`config.mk`:
```
export PLATFORM = asap7
export DESIGN_NAME = restoring_divider8
export DESIGN_NICKNAME = d
export VERILOG_FILES = /design/src/rtl/restoring_divider8_pkg.sv /design/src/rtl/restoring_divider8_sub_borrow9.sv /design/src/rtl/restoring_divider8.sv
export SDC_FILE = /design/constraint.sdc
export NUM_CORES = 1
export LEC_CHECK = 0
export BUFFER_PORTS_ARGS = -buffer_cell BUFx2_ASAP7_75t_R
export CORE_AREA = 1 1 10.3 10.5
export CORNER = TC
export DETAILED_ROUTE_END_ITERATION = 8
export DIE_AREA = 0 0 11.3 11.5
export SLEW_MARGIN = 25
export SYNTH_ARGS = -nofsm -noshare
export SYNTH_HDL_FRONTEND = slang
export SYNTH_SLANG_ARGS = --single-unit
```
`constraint.sdc`:
```
# times in ps, capacitances in fF
create_clock -name clk -period 530 [get_ports clk]
set_input_delay 53 -clock clk [delete_from_list [all_inputs] [get_ports clk]]
set_output_delay 53 -clock clk [all_outputs]
set_load 1 [all_outputs]
```
`src/rtl/restoring_divider8_pkg.sv`:
```
// Shared definitions for the 8-bit restoring divider: operand width,
// iteration count, FSM state encoding and the iteration counter type.
package restoring_divider8_pkg;

  localparam int DIV_WIDTH = 8;
  localparam int DIV_ITER  = 8;

  typedef enum logic [1:0] {
    IDLE = 2'd0,
    RUN  = 2'd1,
    DONE = 2'd2
  } state_t;

  typedef logic [3:0] count_t;

endpackage

```
`src/rtl/restoring_divider8_sub_borrow9.sv`:
```
// 9-bit ripple-borrow subtractor (a - b), built from a chain of full
// subtractors in the same style as the team's ripple-carry adder.
module sub_borrow9 (
  input  logic [8:0] a_i,
  input  logic [8:0] b_i,
  output logic [8:0] diff_o,
  output logic       borrow_o
);

  logic [9:0] bchain;

  assign bchain[0] = 1'b0;

  for (genvar i = 0; i < 9; i++) begin : g_fs
    logic axb;
    assign axb         = a_i[i] ^ b_i[i];
    assign diff_o[i]   = axb ^ bchain[i];
    assign bchain[i+1] = (~a_i[i] & b_i[i]) | (~axb & bchain[i]);
  end

  assign borrow_o = bchain[9];

endmodule

```
`src/rtl/restoring_divider8.sv`:
```
// Sequential 8-bit unsigned restoring divider, one quotient bit per clock,
// start/done handshake. Optional macro DIV_ZERO_TRAP_EN short-circuits a
// zero divisor straight to DONE and raises divByZero.
module restoring_divider8
  import restoring_divider8_pkg::*;
(
  input  logic                 clk,
  input  logic                 rst,
  input  logic                 start,
  input  logic [DIV_WIDTH-1:0] dividend,
  input  logic [DIV_WIDTH-1:0] divisor,
  output logic [DIV_WIDTH-1:0] quotient,
  output logic [DIV_WIDTH-1:0] remainder,
  output logic                 busy,
  output logic                 done,
  output logic                 divByZero
);

  state_t               state_q;
  count_t               cnt_q;
  logic [DIV_WIDTH:0]   r_q;
  logic [DIV_WIDTH-1:0] q_q;
  logic [DIV_WIDTH-1:0] d_q;
  logic [DIV_WIDTH-1:0] quotient_q;
  logic [DIV_WIDTH-1:0] remainder_q;
  logic                 busy_q;
  logic                 done_q;

  logic [DIV_WIDTH:0]   s_d;
  logic [DIV_WIDTH:0]   t_d;
  logic                 borrow_d;
  logic [DIV_WIDTH:0]   r_d;
  logic [DIV_WIDTH-1:0] q_d;
  logic                 last_iter;

  // R never reaches D, so its top bit is always zero and only feeds the shift width.
  logic unused_r8;
  assign unused_r8 = r_q[DIV_WIDTH];

  assign s_d = {r_q[DIV_WIDTH-1:0], q_q[DIV_WIDTH-1]};

  sub_borrow9 u_sub (
    .a_i      (s_d),
    .b_i      ({1'b0, d_q}),
    .diff_o   (t_d),
    .borrow_o (borrow_d)
  );

  assign r_d       = borrow_d ? s_d : t_d;
  assign q_d       = {q_q[DIV_WIDTH-2:0], ~borrow_d};
  assign last_iter = (cnt_q == count_t'(DIV_ITER - 1));

`ifdef DIV_ZERO_TRAP_EN
  logic dbz_q;
  assign divByZero = dbz_q;
`else
  assign divByZero = 1'b0;
`endif

  always_ff @(posedge clk) begin
    if (rst) begin
      state_q     <= IDLE;
      cnt_q       <= '0;
      quotient_q  <= '0;
      remainder_q <= '0;
      busy_q      <= 1'b0;
      done_q      <= 1'b0;
`ifdef DIV_ZERO_TRAP_EN
      dbz_q       <= 1'b0;
`endif
    end else begin
      done_q <= 1'b0;
      case (state_q)
        IDLE, DONE: begin
          if (start) begin
            q_q     <= dividend;
            d_q     <= divisor;
            r_q     <= '0;
            cnt_q   <= '0;
            state_q <= RUN;
            busy_q  <= 1'b1;
`ifdef DIV_ZERO_TRAP_EN
            dbz_q   <= 1'b0;
            if (divisor == '0) begin
              state_q     <= DONE;
              busy_q      <= 1'b0;
              done_q      <= 1'b1;
              quotient_q  <= '1;
              remainder_q <= dividend;
              dbz_q       <= 1'b1;
            end
`endif
          end else begin
            state_q <= IDLE;
          end
        end
        RUN: begin
          r_q   <= r_d;
          q_q   <= q_d;
          cnt_q <= cnt_q + count_t'(1);
          if (last_iter) begin
            state_q     <= DONE;
            busy_q      <= 1'b0;
            done_q      <= 1'b1;
            quotient_q  <= q_d;
            remainder_q <= r_d[DIV_WIDTH-1:0];
          end
        end
        default: begin
          state_q <= IDLE;
          busy_q  <= 1'b0;
        end
      endcase
    end
  end

  assign quotient  = quotient_q;
  assign remainder = remainder_q;
  assign busy      = busy_q;
  assign done      = done_q;

endmodule
```
== Word level (Yosys, flattened, before mapping) ==
Cells that the tools add are included.

* Eq/ne operators: 5
* Reduce and logical (&&, ||, !) cells: 9
* Add/subtract/negate cells: 1
* Bitwise logic cells: 57
* Multiplexer cells: 14

{| class="wikitable"
|+ Operators by type and width
! operator !! number
|-
| case mux 8 bit (2 select lines) || 2
|-
| two-way mux 8 bit || 3
|-
| inverter 1 bit || 19
|-
| AND 1 bit || 16
|-
| bitwise XOR 1 bit || 15
|-
| case mux 4 bit (2 select lines) || 1
|-
| bitwise OR 1 bit || 7
|-
| AND reduction 2 bit || 3
|-
| AND reduction 3 bit || 2
|-
| adder 4 x 1 -> 4 bit (second input constant) || 1
|-
| equality test 4 x 3 -> 1 bit (second input constant) || 1
|-
| two-way mux 1 bit || 4
|-
| two-way mux 4 bit || 1
|-
| != test 2 bit (second input constant) || 2
|-
| case mux 2 bit (2 select lines) || 1
|-
| OR reduction 2 bit || 2
|-
| equality test 2 x 1 -> 1 bit (second input constant) || 1
|-
| equality test 2 bit (second input constant) || 1
|-
| logical NOT 2 bit || 1
|-
| two-way mux 2 bit || 1
|-
| case mux 1 bit (2 select lines) || 1
|-
| nonzero test 2 bit || 1
|}

* Output and inout port bits: 19
* Word-level logic and storage cells: 95
* Bits in registers: 48

== Depth between registers and ports, before layout ==
Gate-level depths: netlist (run 1).

* Depth after elaboration: 19
* Mapped depth: 19
* Gate-level depth less buffers: 18

== Modules after synthesis ==
Synthesis (run 1) repeated with hierarchy kept, for this count alone.

* Cells, all modules: 267
* Area total of the unflattened synthesis: 33.519 um^2

{| class="wikitable"
|+ By module, submodules not included
! module !! cells an instance !! area an instance (um^2) !! instances
|-
| restoring_divider8 || 239 || 30.808 || 1
|-
| sub_borrow9 || 28 || 2.712 || 1
|}

== Worst setup path after synthesis (run 1) ==
Ideal clock, no wire load.

* Kind: register -> register
* Start: register q_q[7]
* End: register remainder_q[2], in the netlist remainder[2]
* Setup time: 20.3 ps
* Arrival time: 481.5 ps
* Period minus slack after synthesis: 501.8 ps
* Setup slack: 28.2 ps
* Buffers on the path: 1
* Stages on the path, launching flop included: 19
* Cells stage by stage: DFFHQNx1 -> AND2x2 -> FAx1 -> INVx1 -> FAx1 -> INVx1 -> FAx1 -> INVx1 -> FAx1 -> INVx1 -> FAx1 -> INVx1 -> FAx1 -> FAx1 -> NAND2x1 -> BUFx2 -> NAND2x1 -> OA21x2 -> AOI211x1

* Word-level cells in the longest chain between the ends: 18
* Elaborated cells between the ends (all ways): 19

{| class="wikitable"
|+ RTL lines
! element !! line !! RTL
|-
| start, declared || restoring_divider8.sv:22 || <nowiki>logic [DIV_WIDTH-1:0] q_q;</nowiki>
|-
| start signal, assigned || restoring_divider8.sv:76 || <nowiki>q_q <= dividend;</nowiki>
|-
| start signal, assigned || restoring_divider8.sv:99 || <nowiki>q_q <= q_d;</nowiki>
|-
| inverter 1 bit * || restoring_divider8_sub_borrow9.sv:18 || <nowiki>assign bchain[i+1] = (~a_i[i] & b_i[i]) | (~axb & bchain[i]);</nowiki>
|-
| AND 1 bit * (2 in series) || restoring_divider8_sub_borrow9.sv:18 ||
|-
| bitwise OR 1 bit * || restoring_divider8_sub_borrow9.sv:18 ||
|-
| AND 1 bit || restoring_divider8_sub_borrow9.sv:18 ||
|-
| bitwise OR 1 bit || restoring_divider8_sub_borrow9.sv:18 ||
|-
| AND 1 bit || restoring_divider8_sub_borrow9.sv:18 ||
|-
| bitwise OR 1 bit || restoring_divider8_sub_borrow9.sv:18 ||
|-
| AND 1 bit || restoring_divider8_sub_borrow9.sv:18 ||
|-
| bitwise OR 1 bit || restoring_divider8_sub_borrow9.sv:18 ||
|-
| AND 1 bit || restoring_divider8_sub_borrow9.sv:18 ||
|-
| bitwise OR 1 bit || restoring_divider8_sub_borrow9.sv:18 ||
|-
| AND 1 bit || restoring_divider8_sub_borrow9.sv:18 ||
|-
| bitwise OR 1 bit || restoring_divider8_sub_borrow9.sv:18 ||
|-
| AND 1 bit || restoring_divider8_sub_borrow9.sv:18 ||
|-
| bitwise OR 1 bit || restoring_divider8_sub_borrow9.sv:18 ||
|-
| AND 1 bit || restoring_divider8_sub_borrow9.sv:18 ||
|-
| two-way mux 8 bit * || restoring_divider8.sv:49 || <nowiki>assign r_d = borrow_d ? s_d : t_d;</nowiki>
|-
| end signal, assigned || restoring_divider8.sv:106 || <nowiki>remainder_q <= r_d[DIV_WIDTH-1:0];</nowiki>
|-
| end, declared || restoring_divider8.sv:25 || <nowiki>logic [DIV_WIDTH-1:0] remainder_q;</nowiki>
|}

Every way passes the cells marked *; elsewhere a longest branch is shown, timed or not.
A chain may end at the register's enable or synchronous reset.

== Final worst setup path (run 1) ==
* Start: register q_q[7]
* End: register remainder_q[0], in the netlist remainder[0]

* Word-level cells in the longest chain between the ends: 18
* Elaborated cells between the ends (all ways): 19

{| class="wikitable"
|+ RTL lines
! element !! line
|-
| inverter 1 bit || restoring_divider8_sub_borrow9.sv:18
|-
| AND 1 bit (2 in series) || restoring_divider8_sub_borrow9.sv:18
|-
| bitwise OR 1 bit || restoring_divider8_sub_borrow9.sv:18
|-
| AND 1 bit || restoring_divider8_sub_borrow9.sv:18
|-
| bitwise OR 1 bit || restoring_divider8_sub_borrow9.sv:18
|-
| AND 1 bit || restoring_divider8_sub_borrow9.sv:18
|-
| bitwise OR 1 bit || restoring_divider8_sub_borrow9.sv:18
|-
| AND 1 bit || restoring_divider8_sub_borrow9.sv:18
|-
| bitwise OR 1 bit || restoring_divider8_sub_borrow9.sv:18
|-
| AND 1 bit || restoring_divider8_sub_borrow9.sv:18
|-
| bitwise OR 1 bit || restoring_divider8_sub_borrow9.sv:18
|-
| AND 1 bit || restoring_divider8_sub_borrow9.sv:18
|-
| bitwise OR 1 bit || restoring_divider8_sub_borrow9.sv:18
|-
| AND 1 bit || restoring_divider8_sub_borrow9.sv:18
|-
| bitwise OR 1 bit || restoring_divider8_sub_borrow9.sv:18
|-
| AND 1 bit || restoring_divider8_sub_borrow9.sv:18
|-
| two-way mux 8 bit * || restoring_divider8.sv:49
|}

Marks and branches as above.

==> results of run 1 <==
[flip-flops by register name, indices dropped and copies added, names as in the netlist]
name / count
state_q: 2
remainder: 8
busy: 1
q_q: 8
d_q: 8
r_q: 8
done: 1
quotient: 8
cnt_q: 4
[routing by layer]
metal | routed length (µm) | part of all wire, %
M2 | 235 | 41
M3 | 273 | 48
M4 | 42 | 7.3
M5 | 21 | 3.7
M6 | 0 | 0
M7 | 0 | 0
[logic make-up (layout without fill, tap and decap cells)]
group | after synthesis | count (layout) | share of synthesized area, %
compound gates | 75 | 75 | 25.11
simple gates | 64 | 64 | 17.47
buf+inv | 60 | 94 | 10.22
flops | 48 | 48 | 41.42
fa+ha+maj | 7 | 7 | 4.228
xor+xnor | 3 | 3 | 1.424
other cells | 1 | 1 | 0.1294
[synthesized netlist by cell type, types with 4 or more instances]
master and number:
DFFHQNx1 48, AND2x2 12, OAI21x1 4, BUFx2 9, BUFx3 5, AND3x1 11
OAI22x1 8, OA21x2 20, NOR2x1 10, AOI211x1 7, AO21x1 22, INVx1 43
FAx1 7, NAND2x1 18, OR3x1 7, OA211x2 11
[stage by stage]
step / power [mW] / setup slack, ps / cell area (µm²)
CTS: 0.3528 / 9.320 / 37.98
global placement: 0.2869 / 28.46 / 36.99
global route: 0.3748 / -2.658 / 38.42
finish: 0.3628 / 13.04 / 38.42
detailed placement: 0.2881 / 23.43 / 36.99
floorplan: 0.2748 / 28.21 / 33.80
[cell usage in the layout (no fill, tap or decap)]
cell type  count
INVx1         43
XNOR2x2        2
OAI22x1        8
NAND2x1       18
AND3x1        11
AND2x2        12
DFFHQNx1      48
OA21x2        20
OR5x1          1
XOR2x2         1
FAx1           7
NOR2x1        10
OAI21x1        4
OA211x2       11
OR4x1          1
BUFx4f         1
AOI211x1       7
OR2x2          2
OR3x1          7
AOI21x1        2
TIELOx1        1
AND5x2         1
AO21x1        22
BUFx3          6
INVx3          1
OA22x2         1
NAND2x2        1
BUFx2         42
BUFx24         1
[final cells by class]
class / instances / area (µm²)
clock buffers: 8 / 0.9914
fillers: 441 / 46.35
inverters: 44 / 1.954
multi-input cells: 149 / 16.30
flip-flops and latches: 48 / 14.00
well taps: 68 / 1.983
tie cells: 1 / 0.04374
repair buffers: 42 / 3.149
[worst reg2reg max path: cells and delay by family, from the launching register on]
| family | cells | stage delay (ps) |
|---|---|---|
| AOI/OAI and AO/OA | 1 | 21 |
| xor gates and xnor gates | 1 | 29 |
| adders and majority gates | 7 | 186 |
| buffers and inverters | 6 | 120 |
| DFF | 1 | 68 |
| and+or+nand+nor | 3 | 79 |
[worst max-delay path by stage]
stage	cells past startpoint	start	endpoint
2_1_floorplan	18	q_q[7]$_DFFE_PP_	remainder[2]$_SDFFE_PP0P_
3_3_place_gp	18	q_q[7]$_DFFE_PP_	remainder[4]$_SDFFE_PP0P_
3_5_place_dp	18	q_q[7]$_DFFE_PP_	remainder[4]$_SDFFE_PP0P_
4_1_cts	18	q_q[7]$_DFFE_PP_	remainder[1]$_SDFFE_PP0P_
5_1_grt	18	q_q[7]$_DFFE_PP_	remainder[0]$_SDFFE_PP0P_
6_report	18	q_q[7]$_DFFE_PP_	remainder[0]$_SDFFE_PP0P_
[timing repair]
action	4_1_cts	5_1_grt
hold buffers	0	0
endpoints found under the setup margin	0	13
gates resized for setup	0	0
setup buffers	0	5
[where the power goes]
group	total (mW)	internal [mW]	switching [mW]	leakage, nW
Sequential	0.152	0.134	0.0173	10.7
Combinational	0.142	0.0703	0.0720	20.1
Clock	0.0688	0.0335	0.0352	1.26
==> impl_metrics.env, run 1 <==
export IMPL_status="finished, final reports clean"
export IMPL_grt_util_m3_pct=10.77
export IMPL_overflow=0
export IMPL_drt_iter0_drc=35
export IMPL_gp_congestion=0.5383
export IMPL_vias=2152
export IMPL_cts_sinks=48
export IMPL_placed_cells=347
export IMPL_worstReg2RegEnd="remainder[0]$_SDFFE_PP0P_"
export IMPL_n_antenna_cell=0
export IMPL_grt_max_degree=22
export IMPL_cp_common_cell="FAx1"
export IMPL_clockBufferDepth=2
export IMPL_grt_busiest_layer="M2"
export IMPL_insertion_delay_ps=59
export IMPL_fin_crit_sh_pct=97.54
export IMPL_route_detailed_drc=0
export IMPL_wirelength_um=574
export IMPL_dieWidth_um=11.30
export IMPL_post_route_util_pct=45.32
export IMPL_die_h_um=11.50
export IMPL_rsz0062_at_grt="true"
export IMPL_timing_slew_headroom_pct=55.91
export IMPL_min_delay_start="divisor[3]"
export IMPL_use_m4_pct=2.147
export IMPL_cts_tree="built"
export IMPL_finalHoldViolations=0
export IMPL_ys_seq_area_share_pct=41.42
export IMPL_r2r_start="q_q[7]$_DFFE_PP_"
export IMPL_cp_required_ps=575
export IMPL_synth_nets=284
export IMPL_crit_family="adder cells"
export IMPL_synth_seq_cells=48
export IMPL_synth_area_um2=33.80
export IMPL_maxCapViolCount=0
export IMPL_viasPerCell=5.978
export IMPL_worstPathArrival_ps=562
export IMPL_firstDrtPassIters=3
export IMPL_p_leak_nw=32.08
export IMPL_path_max_fanout=4
export IMPL_synth_cell_types=29
export IMPL_period_needed_ps=517.0
export IMPL_avgSynthCellArea_um2=0.1310
export IMPL_initial_core_util_pct=39.87
export IMPL_path_clk_slew_ps=47
export IMPL_start_kind="flip-flop"
export IMPL_ios=38
export IMPL_grt_total_usage_pct=5.637
export IMPL_holdCritPathClass="input pin to flip-flop"
export IMPL_ir_worst_vdd_uv=2353
export IMPL_final_net_count=317
export IMPL_yosysTopAreaCell="DFFHQNx1"
export IMPL_worstHoldPathCells=2
export IMPL_setup_violations=0
export IMPL_wire_per_inst_um=1.594
export IMPL_critPathSlowestCell="DFFHQNx1"
export IMPL_power_density_mw_per_mm2=9443
export IMPL_cts_buffers=5
export IMPL_coreArea_um2=84.77
export IMPL_grt_pass1_wl_um=944
export IMPL_r2r_cells=18
export IMPL_fin_hold_ws_ps=8.649
export IMPL_antenna_violating_nets_post_route=0
export IMPL_maxSlewViolCount=0
export IMPL_clock_fmax_ghz=1.934
export IMPL_ys_async_sr_fraction_pct=0
export IMPL_io_buffers=36
export IMPL_path_class="flip-flop to flip-flop"
export IMPL_drive_gt1_share_pct=34.93
export IMPL_end_kind="flip-flop"
export IMPL_yosys_warnings=1
export IMPL_rrSetupSlack_ps=13
export IMPL_m2_usage_pct=13.02
export IMPL_setup_tns_ps=0
export IMPL_synthTopCellsByArea="DFFHQNx1 41%, OA21x2 6.0%, AO21x1 5.7%"
export IMPL_critical_path_cell_chain="AND2x2 > FAx1 > INVx1 > FAx1 > INVx1 > FAx1 > INVx1 > FAx1 > INVx1 > FAx1 > INVx1 > FAx1 > FAx1 > BUFx3 > AO21x1 > XNOR2x2 > OR3x1 > NAND2x2"
export IMPL_hold_end="d_q[3]$_DFFE_PP_"
export IMPL_postSynthCellCount=258
export IMPL_h_tree_depth=2
export IMPL_worst_pin_slew_ps=141.1
export IMPL_cpPeakStageDelay_ps=68
export IMPL_crit_buf_inv=6
export IMPL_synth_flop_cell="DFFHQNx1"
export IMPL_cts_root_buf="BUFx2"
export IMPL_hpwl_um=415.6
export IMPL_clock_skew_ps=6.867
export IMPL_rows=34
export IMPL_final_cells=360
export IMPL_syn_to_final_growth_pct=13.68
export IMPL_die_area_um2=130.0
export IMPL_grt_pass1_vias=2083
export IMPL_yosys_area_top_type_share_pct=41.42
Power figures use the tool's default switching activity.
==> run 2, diff against run 1 <==
ABC_AREA = 1   (was default)
==> impl_metrics.env, run 2 <==
export IMPL_status="finished, final reports clean"
export IMPL_cp_common_cell="FAx1"
export IMPL_die_area_um2=130.0
export IMPL_grt_pass1_vias=1936
export IMPL_die_h_um=11.50
export IMPL_fin_hold_ws_ps=8.846
export IMPL_synth_area_um2=33.32
export IMPL_r2r_cells=20
export IMPL_maxSlewViolCount=0
export IMPL_min_delay_start="divisor[2]"
export IMPL_wirelength_um=492
export IMPL_final_cell_mix="48 x DFFHQNx1, 46 x INVx1, 41 x BUFx2"
export IMPL_path_clk_slew_ps=44
export IMPL_rrSetupSlack_ps=32
export IMPL_end_kind="flip-flop"
export IMPL_synth_cell_types=23
export IMPL_wire_per_inst_um=1.326
export IMPL_synth_seq_cells=48
export IMPL_io_buffers=36
export IMPL_cts_buffers=5
export IMPL_period_needed_ps=498.2
export IMPL_p_leak_nw=32.34
export IMPL_n_antenna_cell=0
export IMPL_cts_sinks=48
export IMPL_clockBufferDepth=2
export IMPL_worstReg2RegEnd="remainder[4]$_SDFFE_PP0P_"
export IMPL_hold_end="d_q[2]$_DFFE_PP_"
export IMPL_power_density_mw_per_mm2=9894
export IMPL_ys_async_sr_fraction_pct=0
export IMPL_fin_crit_sh_pct=94.01
export IMPL_initial_core_util_pct=39.30
export IMPL_yosys_warnings=1
export IMPL_dieWidth_um=11.30
export IMPL_critical_path_cell_chain="INVx1 > NOR2x1 > FAx1 > INVx1 > FAx1 > INVx1 > FAx1 > INVx1 > FAx1 > INVx1 > FAx1 > INVx1 > FAx1 > FAx1 > NAND2x1 > BUFx6f > NAND2x1 > OAI21x1 > NAND2x1 > OAI21x1"
export IMPL_synth_flop_cell="DFFHQNx1"
export IMPL_yosys_area_top_type_share_pct=42.01
export IMPL_grt_max_degree=19
export IMPL_setup_violations=0
export IMPL_grt_pass1_wl_um=837
export IMPL_ios=38
export IMPL_synth_nets=285
export IMPL_ctsHoldBuffers=0
export IMPL_ys_seq_area_share_pct=42.01
export IMPL_clock_skew_ps=6.032
export IMPL_synthTopCellsByArea="DFFHQNx1 42%, OAI21x1 12%, NOR2x1 9.2%"
export IMPL_path_class="flip-flop to flip-flop"
export IMPL_pre_cts_slack_ps=13.31
export IMPL_r2r_start="q_q[7]$_DFFE_PP_"
export IMPL_hpwl_um=374.2
export IMPL_postSynthCellCount=259
export IMPL_cpPeakStageDelay_ps=61
export IMPL_timing_slew_headroom_pct=55.13
export IMPL_route_detailed_drc=0
export IMPL_yosysTopAreaCell="DFFHQNx1"
export IMPL_maxCapViolCount=0
export IMPL_path_max_fanout=13
export IMPL_coreArea_um2=84.77
export IMPL_synth_most_common_cell="DFFHQNx1"
export IMPL_worstPathArrival_ps=541
export IMPL_setup_tns_ps=0
export IMPL_cts_tree="built"
export IMPL_syn_to_final_growth_pct=17.29
export IMPL_cts_root_buf="BUFx2"
export IMPL_critPathSlowestCell="DFFHQNx1"
export IMPL_nFillCells=491
export IMPL_layout_commonest_cell="DFFHQNx1"
export IMPL_worstHoldPathCells=2
export IMPL_rows=34
export IMPL_worst_pin_slew_ps=143.6
export IMPL_setup_ws_ps=31.76
export IMPL_overflow=0
export IMPL_holdCritPathClass="input pin to flip-flop"
export IMPL_avgSynthCellArea_um2=0.1286
export IMPL_vias=1947
export IMPL_clock_fmax_ghz=2.007
export IMPL_antenna_violating_nets_post_route=0
export IMPL_drive_gt1_share_pct=22.44
export IMPL_viasPerCell=5.248
export IMPL_total_power_mw=0.3866
export IMPL_drt_iter0_drc=14
export IMPL_insertion_delay_ps=58
export IMPL_ir_worst_vdd_uv=3126
export IMPL_cp_required_ps=572
export IMPL_start_kind="flip-flop"
export IMPL_gp_congestion=0.5212
export IMPL_grt_total_usage_pct=4.934
export IMPL_final_net_count=328
export IMPL_synth_common_cells="48 x DFFHQNx1, 46 x INVx1, 35 x NOR2x1"
export IMPL_finalHoldViolations=0
export IMPL_rsz0062_at_grt="false"
export IMPL_h_tree_depth=2
export IMPL_firstDrtPassIters=3
## run 2: changes by cell type after synthesis, sizes merged, moves of 6 or more
cell,delta
OAI21,+30
OA211,-11
BUF,-8
AND3,-10
OA21,-17
NOR2,+26
NAND2,+14
OR3,-7
AOI211,-7
OAI22,-8
AND2,-6
## run 2: worst max-delay path by stage
stage          depth (start not counted)             start                        end  slack (ps)
2_1_floorplan                         20  q_q[7]$_DFFE_PP_  remainder[2]$_SDFFE_PP0P_           9
3_3_place_gp                          20  q_q[7]$_DFFE_PP_  remainder[5]$_SDFFE_PP0P_          17
3_5_place_dp                          20  q_q[7]$_DFFE_PP_  remainder[4]$_SDFFE_PP0P_          13
4_1_cts                               20  q_q[7]$_DFFE_PP_  remainder[4]$_SDFFE_PP0P_           4
5_1_grt                               20  q_q[7]$_DFFE_PP_  remainder[4]$_SDFFE_PP0P_           3
6_report                              20  q_q[7]$_DFFE_PP_  remainder[4]$_SDFFE_PP0P_          32
## run 2: kinds of logic after synthesis
kind of cell / count (synthesis) / synth area share [%]
xor+xnor: 1 / 0.4814
fa+ha+maj: 7 / 4.289
buf+inv: 56 / 9.716
simple gates: 79 / 22.32
flops: 48 / 42.01
other cells: 1 / 0.1313
compound gates: 67 / 21.05
## run 2: critical path, delay by kind of cell (launching register included)
kind | cells | cell delay [ps]
fa+ha+maj | 7 | 179
buf+inv | 7 | 141
simple gates | 4 | 76
flops | 1 | 61
compound gates | 2 | 23
## run 2: final cells by class
class	instances	area, µm²	area share [%]
flip-flops and latches	48	14.00	35.82
repair buffers	44	3.499	8.955
clock buffers	8	1.356	3.470
well taps	68	1.983	5.075
multi-input cells	154	16.04	41.04
inverters	48	2.158	5.522
tie cells	1	0.04374	0.1119
## run 2: per-layer routing
metal | share of wire (%) | wire [µm] | vias to the layer above | GRT usage [%]
M3 | 43 | 212 | 53 | 8.528
M6 | 0 | 0 | 0 | 0
M1 | - | - | 860 | -
M5 | 4.9 | 24 | 0 | 2.469
M4 | 5.5 | 27 | 21 | 1.389
M7 | 0 | 0 | - | 0
M2 | 46 | 227 | 1013 | 12.12
## run 2: metrics by stage
stage	cells	utilization, %	cell area (µm²)
final	371	46.10	39.07
after global routing	371	46.10	39.07
after CTS	367	45.61	38.67
after detailed placement	359	44.01	37.31
after global placement	357	43.67	37.02
after floorplan	259	-	33.32
## run 2: power breakdown
part	internal [mW]	switching, mW	total (mW)
combinational	0.0630	0.0813	0.144
sequential	0.135	0.0210	0.156
clock	0.0504	0.0363	0.0867
total	0.248	0.139	0.387
## run 2: timing repair
item / 4_1_cts / 5_1_grt
setup endpoints to repair: 0 / 12
resized for setup: 0 / 3
setup buffers: 0 / 4
endpoints found under the hold margin: 0 / 0
==> run 3, diff against run 2 <==
ABC_AREA = 0   (was 1)
CTS_BUF_LIST = BUFx4_ASAP7_75t_R BUFx8_ASAP7_75t_R   (was default)
==> impl_metrics.env, run 3 (synthesis gave the netlist of run 1 again) <==
export IMPL_status="finished, final reports clean"
export IMPL_insertion_delay_ps=58
export IMPL_gp_congestion=0.5383
export IMPL_grt_pass1_vias=2071
export IMPL_overflow=0
export IMPL_p_seq_share_pct=43.1
export IMPL_timing_slew_headroom_pct=55.79
export IMPL_cts_tree="built"
export IMPL_hpwl_um=415.6
export IMPL_period_needed_ps=508.7
export IMPL_grt_max_degree=22
export IMPL_worstPathArrival_ps=555
export IMPL_power_density_mw_per_mm2=9239
export IMPL_clockBufferDepth=2
export IMPL_clock_skew_ps=4.001
export IMPL_clkPwrFrac_pct=17.8
export IMPL_pwr_share_comb_pct=39.1
export IMPL_grt_pass1_wl_um=944
export IMPL_post_route_util_pct=45.08
export IMPL_cts_buffers=5
export IMPL_clock_fmax_ghz=1.966
export IMPL_finalHoldViolations=0
export IMPL_setup_violations=0
export IMPL_drive_gt1_share_pct=34.71
export IMPL_viasPerCell=5.955
export IMPL_n_antenna_cell=0
export IMPL_cp_required_ps=576
export IMPL_final_net_count=316
export IMPL_antenna_violating_nets_post_route=0
export IMPL_route_detailed_drc=0
export IMPL_power_switching_mw=0.1232
export IMPL_rsz0062_at_grt="false"
export IMPL_multi_input_area_um2=16.30
export IMPL_total_power_mw=0.3531
export IMPL_h_tree_depth=2
export IMPL_worstHoldPathCells=2
export IMPL_start_kind="flip-flop"
export IMPL_initial_core_util_pct=39.87
export IMPL_ios=38
export IMPL_ctsHoldBuffers=0
export IMPL_wirelength_um=574
export IMPL_internal_power_mw=0.2298
export IMPL_drt_iter0_drc=35
export IMPL_path_class="flip-flop to flip-flop"
export IMPL_layout_commonest_cell="DFFHQNx1"
export IMPL_firstDrtPassIters=3
export IMPL_ir_worst_vdd_uv=2468
export IMPL_syn_to_final_growth_pct=13.07
export IMPL_die_h_um=11.50
export IMPL_coreArea_um2=84.77
export IMPL_wire_per_inst_um=1.599
export IMPL_grt_total_usage_pct=5.610
export IMPL_cts_sinks=48
export IMPL_maxCapViolCount=0
export IMPL_dieWidth_um=11.30
export IMPL_vias=2138
export IMPL_cts_root_buf="BUFx4"
export IMPL_die_area_um2=130.0
export IMPL_path_max_fanout=4
export IMPL_nFillCells=445
export IMPL_r2r_cells=18
export IMPL_fin_crit_sh_pct=95.98
export IMPL_end_kind="flip-flop"
export IMPL_p_leak_nw=31.78
export IMPL_worst_pin_slew_ps=141.5
export IMPL_maxSlewViolCount=0
export IMPL_final_cell_mix="48 x DFFHQNx1, 43 x INVx1, 36 x BUFx2"
export IMPL_switching_share_pct=34.89
export IMPL_rows=34
export IMPL_holdCritPathClass="input pin to flip-flop"
export IMPL_path_clk_slew_ps=29
export IMPL_rrSetupSlack_ps=21
export IMPL_seqCellArea_um2=14.00
export IMPL_setup_tns_ps=0
export IMPL_io_buffers=36
==> run 3: metal layers <==
layer	global-route usage, %	wire length, µm	up-vias
M1	-	-	889
M2	12.99	238	1151
M3	10.82	269	73
M4	2.147	44	25
M5	1.551	22	0
M6	0	0	0
M7	0	0	-
==> run 3: path summary, 6_finish.rpt <==
kind | from | endpoint
max reg2reg | q_q[7]$_DFFE_PP_ | remainder[0]$_SDFFE_PP0P_
max | q_q[7]$_DFFE_PP_ | remainder[0]$_SDFFE_PP0P_
min | divisor[3] | d_q[3]$_DFFE_PP_
min reg2reg | remainder[7]$_SDFFE_PP0P_ | remainder[7]$_SDFFE_PP0P_
==> run 3: what timing repair did <==
action                                 CTS  global route
setup buffers                            0             4
setup endpoints to repair                0            11
endpoints found under the hold margin    0             0
resized for setup                        0             0
==> run 3: area by class of cell <==
class                           count  share of cell area [%]
Multi-Input combinational cell    149                   42.66
Sequential cell                    48                   36.63
Timing Repair Buffer               41                   8.012
Tap cell                           68                   5.189
Inverter                           44                   5.113
Clock buffer                        7                   2.060
Clock inverter                      1                  0.2289
Tie cell                            1                  0.1145
==> run 3: per-stage QoR <==
stage	cell area, µm²	hold WS (ps)	instances	setup WS (ps)
after CTS	37.86	12.60	355	15.81
final	38.21	12.87	359	21.28
after global routing	38.21	11.32	359	2.826
after global placement	36.99	58.93	347	28.46
after floorplan	33.80	56.38	258	28.21
after detailed placement	36.99	59.00	347	23.43
==> run 3: critical path, stage by stage, from the launching register on <==
cell	delay, ps
DFFHQNx1	64
AND2x2	30
FAx1	20
INVx1	18
FAx1	23
INVx1	18
FAx1	22
INVx1	18
FAx1	23
INVx1	18
FAx1	23
INVx1	18
FAx1	32
FAx1	40
BUFx3	30
AO21x1	21
XNOR2x2	29
OR3x1	36
NAND2x2	12
==> run 3: power groups by stage <==
stage / logic (mW) / clock network (mW) / registers [mW]
final: 0.138 / 0.0630 / 0.152
after global routing: 0.145 / 0.0663 / 0.154
after CTS: 0.131 / 0.0634 / 0.152
after detailed placement: 0.131 / 0 / 0.157
after global placement: 0.130 / 0 / 0.157
after floorplan: 0.120 / 0 / 0.155
